===== src/rtl/rf_write_arbiter.sv =====
// Register-file write arbiter: after reset it zero-fills registers 1..N-1,
// then arbitrates two write ports (A = pipeline writeback, B = long-latency
// unit) onto a single registered register-file write port. A normally wins.
// B is guaranteed a grant after waiting three cycles.
//
// state | meaning
// ------+----------------------------------------------------------------
// CLEAR | zero-fill sweep of registers 1..2**ADDRESS_WIDTH-1, no grants
// RUN   | arbitration between ports A and B, init_done high
module rf_write_arbiter #(
    parameter int DATA_WIDTH    = 32,
    parameter int ADDRESS_WIDTH = 5
) (
    input  logic                     clk,
    input  logic                     rst_n,
    input  logic                     a_valid,
    input  logic [ADDRESS_WIDTH-1:0] a_addr,
    input  logic [DATA_WIDTH-1:0]    a_data,
    output logic                     a_ready,
    input  logic                     b_valid,
    input  logic [ADDRESS_WIDTH-1:0] b_addr,
    input  logic [DATA_WIDTH-1:0]    b_data,
    output logic                     b_ready,
    output logic                     rf_we,
    output logic [ADDRESS_WIDTH-1:0] rf_waddr,
    output logic [DATA_WIDTH-1:0]    rf_wdata,
    output logic                     init_done
);

    typedef enum logic {
        S_CLEAR = 1'b0,
        S_RUN   = 1'b1
    } state_t;

    state_t                   state_q, state_d;
    logic [ADDRESS_WIDTH-1:0] sweep_q, sweep_d;
    logic [1:0]               starve_q, starve_d;
    logic                     starving;
    logic                     a_xfer, b_xfer;
    logic                     we_d;
    logic [ADDRESS_WIDTH-1:0] waddr_d;
    logic [DATA_WIDTH-1:0]    wdata_d;

    // B has been kept waiting long enough that it must win this cycle
    assign starving = (starve_q == 2'd3) && b_valid;
    assign a_xfer   = a_valid && a_ready;
    assign b_xfer   = b_valid && b_ready;

    // State register: FSM state, sweep address and B starvation counter
    always_ff @(posedge clk or negedge rst_n) begin
        if (!rst_n) begin
            state_q  <= S_CLEAR;
            sweep_q  <= ADDRESS_WIDTH'(1);
            starve_q <= 2'd0;
        end else begin
            state_q  <= state_d;
            sweep_q  <= sweep_d;
            starve_q <= starve_d;
        end
    end

    // Next-state logic; the sweep counter wraps to 0 after the last
    // register, which is the cue to leave CLEAR
    always_comb begin
        state_d  = state_q;
        sweep_d  = sweep_q;
        starve_d = 2'd0;
        if (state_q == S_CLEAR) begin
            sweep_d = sweep_q + ADDRESS_WIDTH'(1);
            if (sweep_q == '0) begin
                state_d = S_RUN;
                sweep_d = sweep_q;
            end
        end else begin
            if (b_valid && !b_ready) begin
                starve_d = (starve_q == 2'd3) ? 2'd3 : starve_q + 2'd1;
            end
        end
    end

    // Output logic: grants, init flag and the next register-file write.
    // a_ready is held low whenever B is granted so the grants stay exclusive.
    always_comb begin
        b_ready   = 1'b0;
        a_ready   = 1'b0;
        init_done = 1'b0;
        we_d      = 1'b0;
        waddr_d   = rf_waddr;
        wdata_d   = rf_wdata;
        if (state_q == S_CLEAR) begin
            if (sweep_q != '0) begin
                we_d    = 1'b1;
                waddr_d = sweep_q;
                wdata_d = '0;
            end
        end else begin
            init_done = 1'b1;
            b_ready   = !a_valid || starving;
            a_ready   = !b_ready;
            if (a_xfer) begin
                we_d    = (a_addr != '0);
                waddr_d = a_addr;
                wdata_d = a_data;
            end else if (b_xfer) begin
                we_d    = (b_addr != '0);
                waddr_d = b_addr;
                wdata_d = b_data;
            end
        end
    end

    // Single output register towards the register file
    always_ff @(posedge clk or negedge rst_n) begin
        if (!rst_n) begin
            rf_we    <= 1'b0;
            rf_waddr <= '0;
            rf_wdata <= '0;
        end else begin
            rf_we    <= we_d;
            rf_waddr <= waddr_d;
            rf_wdata <= wdata_d;
        end
    end

endmodule


===== config.mk =====
export PLATFORM = asap7
export DESIGN_NAME = rf_write_arbiter
export DESIGN_NICKNAME = d
export VERILOG_FILES = /design/src/rtl/rf_write_arbiter.sv
export SDC_FILE = /design/constraint.sdc
export NUM_CORES = 1
export LEC_CHECK = 0
export BUFFER_PORTS_ARGS = -buffer_cell BUFx4_ASAP7_75t_R
export CORE_MARGIN = 2
export CORE_UTILIZATION = 50
export CORNER = WC
export CTS_CLUSTER_DIAMETER = 40
export DETAILED_ROUTE_END_ITERATION = 12
export HOLD_SLACK_MARGIN = 5.0
export MAX_ROUTING_LAYER = M5
export PLACE_DENSITY = 0.82
export SYNTH_ARGS = -nofsm -noshare
export SYNTH_HDL_FRONTEND = slang
export SYNTH_SLANG_ARGS = --single-unit

===== constraint.sdc =====
# times in ps, capacitances in fF
create_clock -name clk -period 506 [get_ports clk]
set_clock_uncertainty 5 [all_clocks]
set_input_delay 75.9 -clock clk [delete_from_list [all_inputs] [get_ports clk]]
set_output_delay 75.9 -clock clk [all_outputs]
set_load 2 [all_outputs]

======== Word level (Yosys, flattened, before mapping) ========
Cells that the tools add are included.
storage, ports and cells
  flip-flop bits (word level) ............. 46
  latch bits .............................. 0
  memory bits (writable) .................. 0
  memory bits (read-only) ................. 0
  bits of input ports ..................... 78
  output and inout bits ................... 41
  logic and storage cells ................. 47
  memories kept ........................... 0
cells by class
  $add $sub $neg .......................... 2
  multiply operators ...................... 0
  divide/modulo/power cells ............... 0
  $lt $le $gt $ge ......................... 0
  eq/ne operators ......................... 2
  shift-type cells ........................ 0
  multiplexer cells ....................... 20
  bitwise operators ....................... 2
  reduce and logical (&&, ||, !) cells .... 15
operators with widths
  operator               count
  $mux W32               4
  $mux W5                4
  $reduce_bool A5 Y1     3
  $mux W1                9
  $mux W2                3
  $add A5 B1 Y5 const B  1
  $logic_not A5 Y1       1
  $logic_and A1 B1 Y1    4
  $reduce_and A2 Y1      2
  $logic_not A1 Y1       3
  $ne A3 B1 Y1 const B   1
  $add A2 B1 Y2 const B  1
  $eq A2 B2 Y1 const B   1
  $not A1 Y1             2
  $reduce_bool A2 Y1     1
  $logic_or A1 B1 Y1     1

======== Longest topological paths before layout ========
Gate-level depths: netlist of the first run.
  word-level depth ........................ 8
  mapped depth ............................ 7
  gate-level depth less buffers ........... 5

======== Worst setup path after synthesis of the first run ========
Ideal clock, no wire load.
  kind .................................... reg-to-reg
  start point ............................. register sweep_q[2]
  end point ............................... register rf_waddr[1]
  setup time .............................. 34.1 ps
  arrival time ............................ 338.0 ps
  data required time ...................... 466.9 ps
  slack ................................... 128.9 ps
  stages on the path, launching flop included .. 7
  path buffers ............................ 1
  period minus slack after synthesis ...... 377.1 ps
  path through ............................ DFFASRHQNx1 > AND4x1 > AOI21x1 > INVx3 > NAND2x2 > BUFx3 > OA22x2
on the way
  word-level cells in the longest chain between the ends .. 3
ends and longest elaborated chain
  what                          line  source
  start: declaration            36    logic [ADDRESS_WIDTH-1:0] sweep_q, sweep_d;
  start signal: assignment      57    sweep_q <= sweep_d;
  $reduce_bool A5 Y1            91    if (sweep_q != '0) begin
  $reduce_bool A2 Y1 (no line)  -
  $reduce_and A2 Y1 (no line)   -
  end signal: assignment        120   rf_waddr <= waddr_d;
  end: declaration              25    output logic [ADDRESS_WIDTH-1:0] rf_waddr,
No other way between the ends.
A chain may end at the register's enable or synchronous reset.

======== Worst setup path in the final report of the first run ========
  start point ............................. register state_q
  end point ............................... output a_ready
on the way
  word-level cells in the longest chain between the ends .. 1
ends and longest elaborated chain
  what                      line  source
  start: declaration        35    state_t state_q, state_d;
  start signal: assignment  56    state_q <= state_d;
  $mux W1                   90    if (state_q == S_CLEAR) begin
  end: declaration          19    output logic a_ready,
No other way between the ends.

==> results of run 1 <==
## report_power, final
group | switching (mW) | leakage [nW] | total, mW | internal, mW
logic | 0.0260 | 423 | 0.0615 | 0.0350
registers | 0.00226 | 107 | 0.0749 | 0.0725
clock network | 0.0264 | 14.3 | 0.0481 | 0.0217
total | 0.0547 | 544 | 0.184 | 0.129
## synth_stat cells, drive strengths merged (2+ instances only)
master / instances / share of area [%]
OA31: 2 / 1.2
AO21: 33 / 8.0
AO32: 38 / 12
OA21: 3 / 0.83
AND3: 34 / 8.0
AND4: 3 / 0.83
INV: 49 / 6.1
BUF: 24 / 6.3
OA22: 3 / 1.2
XNOR2: 4 / 1.7
NAND2: 3 / 0.87
OR3: 6 / 1.4
DFFASRHQN: 46 / 47
OR4: 2 / 0.55
AND2: 8 / 2.0
## logic make-up after synthesis
family,after synthesis,synth area share (%)
compound gates,82,24.3
xor+xnor,4,1.73
buf+inv,73,12.5
flops,46,47.1
other cells,1,0.118
simple gates,58,14.3
## metal layers
layer	track usage, %	vias to the layer above	wire (µm)
M7	-	-	0
M6	-	0	0
M5	5.18	0	113
M4	2.80	95	126
M3	14.7	281	480
M2	14.9	1686	321
M1	-	1198	-
## path summary, 6_finish.rpt
kind                                   from     endpoint  slack (ps)  depth (start not counted)
worst max-delay path                state_q      a_ready          35                          5
worst min-delay path                  rst_n  rf_wdata[9]           6                          1
worst max register to register   sweep_q[1]  rf_waddr[1]          53                          5
worst min register to register  rf_waddr[3]  rf_waddr[3]         102                          2
max in group asynchronous             rst_n   sweep_q[0]         391                          1
min in group clk                    b_valid  starve_q[0]          21                          2
## stage by stage
stage / worst slack (ps) / instance area [µm²]
floorplan: 129 / 39.0
CTS: 0.819 / 51.9
global route: 23.6 / 52.1
global placement: 40.6 / 51.1
detailed placement: 31.5 / 51.1
finish: 34.9 / 52.1
## sequential cells by signal (all words and copies together), names as in the netlist
| name | cells |
|---|---|
| rf_wdata | 32 |
| rf_waddr | 5 |
| sweep_q | 5 |
| starve_q | 2 |
| rf_we | 1 |
| state_q | 1 |
## final cells by class
| type | instances | area (µm²) |
|---|---|---|
| clock inverters | 1 | 0.0729 |
| multi-input cells | 144 | 14.9 |
| tie cells | 46 | 2.01 |
| clock buffers | 7 | 0.773 |
| well taps | 62 | 1.81 |
| inverters | 49 | 2.27 |
| fillers | 400 | 19.3 |
| repair buffers | 126 | 12.8 |
| flip-flops and latches | 46 | 17.4 |
## what timing repair did
item | 4_1_cts | 5_1_grt
hold buffers | 0 | 0
endpoints found under the setup margin | 0 | 2
setup buffers | 0 | 1
==> metrics.yaml, run 1 <==
crit_chain: "BUFx6f > INVx8 > AND2x2 > AND2x4 > BUFx4"
critPathCaptureType: "output pin"
ys.warnings.count: 1
synthToLayoutAreaGrowth_pct: 40.7
nNetsFinal: 496
cts_tree: "done"
critical-path-max-stage-delay_ps: 106
cp_data_required_time_ps: 425
ys_async_sr_fraction_pct: 100
worst_hold_slack_ps: 6.30
cpMaxStageDelayCell: "DFFASRHQNx1"
global_route.usage.total_pct: 9.92
via_count: 3260
status: "completed"
tightestPinTransition_ps: 191
drt_first_pass_iters: 4
ys_types: 30
finalWeightedCongestion: 0.652
final_common_cell: "BUFx4"
total_power_mw: 0.184
buffers_plus_inverters_on_the_worst_setup_path: 3
clockRootBuffer: "BUFx2"
hold_violations: 0
avgSynthCellArea_um2: 0.140
pwr_density_cell_nw_per_um2: 3540
maximum_number_of_pins_on_one_net_before_global_route_repair: 47
cts.sink_count: 46
numPortBuffers: 118
worstPathMaxFanout: 16
fp.dieW_um: 12.6
drt-wirelength-per-cell_um: 2.16
leak_pwr_nw: 544
maxSlewViolCount: 0
drt_antenna_net_count: 0
drt-vias-per-instance: 6.78
layoutNonFillerInstCount: 481
seq_area_frac_synth_pct: 47.1
grt_pass1_vias: 3177
grt_overflow_total: 0
kind_of_cell_with_the_highest_combined_delay_on_the_critical_path: "flip-flops"
final.min_clock_period_ps: 471
clock_input_transition_at_the_sequential_cells_of_the_worst_setup_and_hold_paths_ps: 66
max-clock-path-buffers: 2
critical_path_arrival_ps: 390
fmaxAchievable_mhz: 2120
cts-resized-gates: 0
initial_core_util_pct: 51.8
timing.hold.worst.class: "in2async"
max-vdd-ir-drop_uv: 1540
core_region_area_um2: 71.4
period_utilisation_layout_pct: 93.1
grt_first_pass_wirelength_um: 1600
post_route_cells_drive_above_1_share_pct: 39.6
cts-buffers-inserted: 5
fp.dieArea_um2: 159
synth-seq-cells: 46
syn_inst_count: 264
finalWirelength_um: 1040
synth.cell_area_um2: 37.0
hpwlAfterDp_um: 820
setup_tns_ps: 0
htree_levels: 2
utilization_pct: 72.9
drc_errors: 0
num_antenna_cells: 0
timing.final.setup_violations: 0
criticalPathCategory: "reg2out"
cp-start-kind: "flop"
die_height_um: 12.6
synth_top_flop_cell: "DFFASRHQNx1"
drtIter0Drc: 149
max-cap-violations: 0
clk_latency_worst_skew_pair_ps: 83
dp_cells: 472
boundaryPins: 119
most-common-layout-cells: "BUFx4, INVx1, DFFASRHQNx1, TIEHIx1, AO32x1"
maxSlewHeadroom_pct: 40.5
rows: 31
rsz0062_at_grt: "no"
Power figures use the tool's default switching activity.
==> run 2, diff against run 1 <==
- ABC_AREA: unset -> 1
- CORE_UTILIZATION: 50 -> 53
- PLACE_DENSITY: 0.82 -> 0.83
==> run 2 against run 1 <==
Compared with the run above: setup slack worse by 12 ps; sequential share of layout area is 6.1 points lower; sequential power is 3.5% higher; synthesized cell count is 45% higher; non-clock buffer count is 6 higher; critical path depth is 1 lower; area after synthesis is 30% higher; critical path type unchanged; largest power group unchanged.
==> metrics.yaml, run 2 <==
status: "completed"
max_reg_flops: 32  # unchanged
final.min_clock_period_ps: 483  # +11.6 ps
clock_input_transition_at_the_sequential_cells_of_the_worst_setup_and_hold_paths_ps: 62  # -4 ps
worstPathMaxFanout: 20  # +4
timing.final.setup_violations: 0  # unchanged
grt_overflow_total: 0  # unchanged
ys.warnings.count: 1  # unchanged
power_frac_seq_pct: 38.3  # -2.3 points
power.clock.fraction_pct: 24.6  # -1.5 points
drtIter0Drc: 34  # -77%
leak_pwr_nw: 615  # +13%
nNetsFinal: 625  # +26%
finalWeightedCongestion: 0.576  # -12%
drt-vias-per-instance: 5.77  # -15%
combinationalPowerShare_pct: 37.1  # +3.8 points
fmaxAchievable_mhz: 2070  # -2.4%
max-cap-violations: 0  # unchanged
die_height_um: 13.5  # +7.2%
rsz0062_at_grt: "no"
cts_tree: "done"
post_placement_setup_slack_ps: 83.7  # +52.3 ps
cp_data_required_time_ps: 425  # about the same
netlist_top_cells_area: "DFFASRHQNx1, NOR2x1, NOR3x1"
m4_grt_util_pct: 3.60  # +0.81 points
period_utilisation_layout_pct: 95.4  # +2.3 points
clk_latency_worst_skew_pair_ps: 82  # about the same
cts-buffers-inserted: 5  # unchanged
max-vdd-ir-drop_uv: 1290  # -16%
maxSlewViolCount: 0  # unchanged
core_region_area_um2: 86.8  # +21%
layoutNonFillerInstCount: 616  # +28%
max_flop_register: "rf_wdata"
via_count: 3552  # +9.0%
sw_power_mw: 0.0674  # +23%
maxSlewHeadroom_pct: 35.3  # -5.2 points
synthToLayoutAreaGrowth_pct: 32.9
internal-power_mw: 0.134  # +4.1%
global_route.usage.total_pct: 9.65  # -0.27 points
largestRegisters: "rf_wdata x32, rf_waddr x5, sweep_q x5"
pwr_density_cell_nw_per_um2: 3170  # -10%
critical_path_arrival_ps: 402  # +12 ps
synth_top_flop_cell: "DFFASRHQNx1"
yosys.cell_count.top_type: "INVx1"
worst_hold_slack_ps: 10.8  # +4.47 ps
gr-usage-m2_pct: 15.7  # +0.78 points
final_common_cell: "BUFx4"
ys_types: 23  # -23%
synth.cell_area_um2: 48.0  # +30%
fp.dieW_um: 13.5  # +7.2%
avgSynthCellArea_um2: 0.125  # -11%
setup_tns_ps: 0  # unchanged
drt_antenna_net_count: 0  # unchanged
num_antenna_cells: 0  # unchanged
seq_area_frac_synth_pct: 36.3  # -11 points
regToRegSetupSlack_ps: 80  # +26 ps
ys_async_sr_fraction_pct: 100  # unchanged
max-clock-path-buffers: 2  # unchanged
hpwlAfterDp_um: 890  # +8.6%
gr-max-usage-layer: "M2"
criticalPathCategory: "reg2out"
maximum_number_of_pins_on_one_net_before_global_route_repair: 47  # unchanged
cp-start-kind: "flop"
finalWirelength_um: 1110  # +6.2%
drt_first_pass_iters: 3  # -1
tightestPinTransition_ps: 207  # +16.7 ps
multiInputGateArea_um2: 24.1  # +62%
fp.dieArea_um2: 183  # +15%
drc_errors: 0  # unchanged
grt_first_pass_wirelength_um: 1720  # +7.8%
boundaryPins: 119  # unchanged
htree_levels: 2  # unchanged
synth_largest_area_cell: "DFFASRHQNx1"
dp_cells: 606  # +28%
yosys.area.top_type_share_pct: 36.3  # -11 points
seqCellArea_um2: 17.4  # unchanged
fillers: 492  # +23%
most-common-layout-cells: "BUFx4, INVx1, NOR2x1"
drt-wirelength-per-cell_um: 1.80  # -17%
rows: 34  # +9.7%
post-route-worst-setup-slack_ps: 23.3  # -11.6 ps
critPathCaptureType: "output pin"
initial_core_util_pct: 55.3  # +3.5 points
syn_inst_count: 383  # +45%
list_of_most_frequent_post_synthesis_cells: "INVx1, NOR2x1, DFFASRHQNx1"
cts.sink_count: 46  # unchanged
grt_pass1_vias: 3453  # +8.7%
clockRootBuffer: "BUFx2"
switching_share_pct: 33.3  # +3.6 points
post_route_cells_drive_above_1_share_pct: 27.7  # -12 points
grt_use_m3_pct: 14.0  # -0.66 points
numPortBuffers: 118  # unchanged
synth-seq-cells: 46  # unchanged
hold_violations: 0  # unchanged
total_power_mw: 0.203  # +9.8%
timing.hold.worst.class: "in2async"
-- run 2: changes by cell type in the layout (fill, tap and decap cells not counted), sizes merged, moves of 36 or more --
cell   previous run  this run
AO32             38         0
NOR3              0        37
INV              50        93
NOR2              1        86
NAND2             3        39
AOI21             1        44
-- run 2: worst paths after layout --
path / depth (start not counted) / to / from
max: 4 / b_ready / state_q
min: 1 / rf_wdata[11] / rst_n
max reg2reg: 7 / rf_wdata[27] / sweep_q[0]
min reg2reg: 3 / rf_wdata[30] / rf_wdata[30]
max in group asynchronous: 1 / sweep_q[0] / rst_n
min in group clk: 3 / rf_wdata[29] / a_data[29]
-- run 2: logic make-up after synthesis --
kind of cell / after synthesis / synth area share [%]
AOI/OAI and AO/OA: 52 / 12.5
xor gates and xnor gates: 4 / 1.34
buffers and inverters: 113 / 13.3
DFF: 46 / 36.3
other: 1 / 0.0912
and+or+nand+nor: 167 / 36.5
-- run 2: timing repair --
action / in CTS / in global routing
setup endpoints to repair: 1 / 1
gates resized for setup: 2 / 0
setup buffers: 0 / 2
hold buffers: 0 / 0
-- run 2: metal layers --
layer	wire (µm)	share of wire, %
M7	0	0
M6	0	0
M5	80	7.2
M4	148	13
M3	494	45
M2	382	35
-- run 2: stage by stage --
step / utilization, % / area [µm²]
floorplan: - / 50.0
global placement: 72.3 / 62.7
detailed placement: 72.3 / 62.7
CTS: 73.3 / 63.6
global route: 73.5 / 63.8
finish: 73.5 / 63.8
-- run 2: final cells by class --
cell class	count	area share [%]
tie	46	3.15
tap	68	3.11
inverter	93	6.47
sequential	46	27.3
multi-input combinational	223	37.8
timing repair buffer	132	20.7
clock buffer	8	1.39
-- run 2: worst max-delay path, cell delays in order (launching register included) --
cell and delay [ps]:
DFFASRHQNx1 93, BUFx3 40, BUFx4f 64, NOR2x1 51, BUFx4 55
-- run 2: power groups by stage --
stage / Sequential (mW) / Clock [mW] / Combinational, mW
floorplan: 0.0793 / 0 / 0.0442
global placement: 0.0795 / 0 / 0.0749
detailed placement: 0.0796 / 0 / 0.0756
CTS: 0.0776 / 0.0508 / 0.0759
global route: 0.0779 / 0.0530 / 0.0794
finish: 0.0775 / 0.0499 / 0.0751
==> run 3, diff against run 2 <==
- ABC_CLOCK_PERIOD_IN_PS: unset -> 506
- PLACE_DENSITY: 0.83 -> unset
- PLACE_DENSITY_LB_ADDON: unset -> 0.12
==> run 3 against run 2 <==
Compared with the run above: sequential share of layout area up 0.056 points; sequential cell count is the same; count of clock-buffer cells in the layout shrank 2; combinational power up 0.5%; utilization shrank 0.15 points; wire length fell by 2.9%; critical path depth increased by 1; die area unchanged; clock power decreased by 21%; setup slack got worse by 2.9 ps.
==> metrics.yaml, run 3 (same netlist as run 2, synthesis figures left out) <==
status: "completed"
layoutNonFillerInstCount: 616  # unchanged
dp_cells: 606  # unchanged
numPortBuffers: 118  # unchanged
fp.dieArea_um2: 183  # unchanged
grt_first_pass_wirelength_um: 1690  # -1.7%
max-cap-violations: 0  # unchanged
fmaxAchievable_mhz: 2060  # -0.60%
drc_errors: 0  # unchanged
cts_tree: "done"
finalWeightedCongestion: 0.605  # +5.1%
drt_antenna_net_count: 0  # unchanged
nNetsFinal: 625  # unchanged
max_reg_flops: 32  # unchanged
period_utilisation_layout_pct: 96.0  # +0.57 points
cpMaxStageDelayCell: "DFFASRHQNx1"
core_region_area_um2: 86.8  # unchanged
reg2reg_to: "rf_wdata[17]"
via_count: 3514  # -1.1%
hold_violations: 0  # unchanged
post_route_cells_drive_above_1_share_pct: 27.7  # unchanged
critical-path-max-stage-delay_ps: 112  # +19 ps
critical_path.endpoint: "a_ready"
global_route.usage.total_pct: 9.49  # -0.15 points
clk_latency_worst_skew_pair_ps: 85  # +3 ps
max_flop_register: "rf_wdata"
final.min_clock_period_ps: 486  # +2.89 ps
leak_pwr_nw: 610  # -0.90%
rows: 34  # unchanged
maxSlewHeadroom_pct: 18.0  # -17 points
crit_chain: "NOR2x1 > AOI21x1 > NAND2x2 > INVx5 > BUFx4"
hpwlAfterDp_um: 877  # -1.4%
drt_first_pass_iters: 3  # unchanged
maximum_number_of_pins_on_one_net_before_global_route_repair: 47  # unchanged
post_placement_setup_slack_ps: 63.3  # -20.4 ps
setup_tns_ps: 0  # unchanged
cts.sink_count: 46  # unchanged
worstPathMaxFanout: 17  # -15%
critical_path_cell_count: 5  # +1
max-vdd-ir-drop_uv: 1050  # -18%
max-clock-path-buffers: 2  # unchanged
clock_input_transition_at_the_sequential_cells_of_the_worst_setup_and_hold_paths_ps: 71  # +9 ps
drt-wirelength-per-cell_um: 1.74  # -2.9%
worstRegToRegCells: 6  # -1
timing.hold.worst.class: "in2reg"
worst_hold_slack_ps: 14.3  # +3.49 ps
drtIter0Drc: 39  # +15%
drt-vias-per-instance: 5.70  # -1.1%
critPathCaptureType: "output pin"
finalWirelength_um: 1070  # -2.9%
die_height_um: 13.5  # unchanged
grt_pass1_vias: 3602  # +4.3%
total_power_mw: 0.192  # -5.0%
cp-start-kind: "flop"
reg2reg_from: "starve_q[0]"
buffers_plus_inverters_on_the_worst_setup_path: 2  # -1
critical_path.startpoint: "starve_q[0]"
timing.final.setup_violations: 0  # unchanged
fp.dieW_um: 13.5  # unchanged
synthToLayoutAreaGrowth_pct: 32.7
most-common-layout-cells: "BUFx4, INVx1, NOR2x1"
pwr_density_cell_nw_per_um2: 3020  # -4.8%
num_antenna_cells: 0  # unchanged
criticalPathCategory: "reg2out"
cp_data_required_time_ps: 425  # about the same
grt_overflow_total: 0  # unchanged
htree_levels: 2  # unchanged
regToRegSetupSlack_ps: 53  # -26 ps
boundaryPins: 119  # unchanged
final_common_cell: "BUFx4"
post-route-worst-setup-slack_ps: 20.4  # -2.89 ps
cts-buffers-inserted: 5  # unchanged
critical_path_arrival_ps: 405  # +3 ps
clockRootBuffer: "BUFx2"
kind_of_cell_with_the_highest_combined_delay_on_the_critical_path: "flip-flops"
largestRegisters: "rf_wdata x32, rf_waddr x5, sweep_q x5"
tightestPinTransition_ps: 262  # +55.1 ps
maxSlewViolCount: 0  # unchanged
initial_core_util_pct: 55.3  # unchanged
==> run 3: changes by cell type in the layout (fill, tap and decap cells not counted) <==
cell / delta
BUFx3: -3
BUFx6f: +3
INVx4: +1
BUFx2: +2
BUFx4f: -1
INVx5: +1
BUFx8: -3
==> run 3: where the power goes <==
part | internal, mW | switching (mW) | leakage (nW)
registers | 0.0752 | 0.00219 | 112
logic | 0.0362 | 0.0388 | 490
clock network | 0.0111 | 0.0283 | 8.13
==> run 3: how the worst min path moves through the flow <==
stage	startpoint	endpoint	slack, ps	cells past startpoint
after global placement	rf_wdata[27]	rf_wdata[27]	97	3
final	a_data[28]	rf_wdata[28]	14	3
after CTS	rst_n	rf_wdata[28]	8	1
after detailed placement	rf_wdata[7]	rf_wdata[7]	97	3
after global routing	a_data[26]	rf_wdata[26]	8	3
after floorplan	rst_n	sweep_q[0]	28	0
==> run 3: worst register-to-register path, stage by stage, from the launching register on <==
cell	delay, ps
DFFASRHQNx1	112
NOR2x1	31
AOI21x1	45
BUFx2	144
NOR3x1	68
NOR2x1	28
AOI21x1	19
==> run 3: cell type report <==
type,count,area [µm²]
clock buffer,6,0.437
clock inverter,2,0.160
fill,485,23.1
inverter,93,4.16
multi-input combinational,223,24.1
sequential,46,17.4
tap,68,1.98
tie,46,2.01
timing repair buffer,132,13.3
==> run 3: per-stage QoR <==
| stage | area [µm²] | utilization [%] |
|---|---|---|
| after floorplan | 50.0 | - |
| after global placement | 62.9 | 72.5 |
| after detailed placement | 62.9 | 72.5 |
| after CTS | 63.5 | 73.2 |
| after global routing | 63.7 | 73.4 |
| final | 63.7 | 73.4 |
==> run 3: repair_timing <==
item,CTS,global route
setup buffers,0,1
endpoints found under the hold margin,0,10
gates resized for setup,2,1
hold buffers,0,1
endpoints found under the setup margin,2,1
cloned,0,0
==> run 3: routing by layer <==
metal	vias up	wire (µm)	GRT usage (%)
M1	1410	-	-
M2	1819	349	14.1
M3	198	457	13.2
M4	87	144	4.11
M5	0	122	4.81
M6	0	0	-
M7	-	0	-
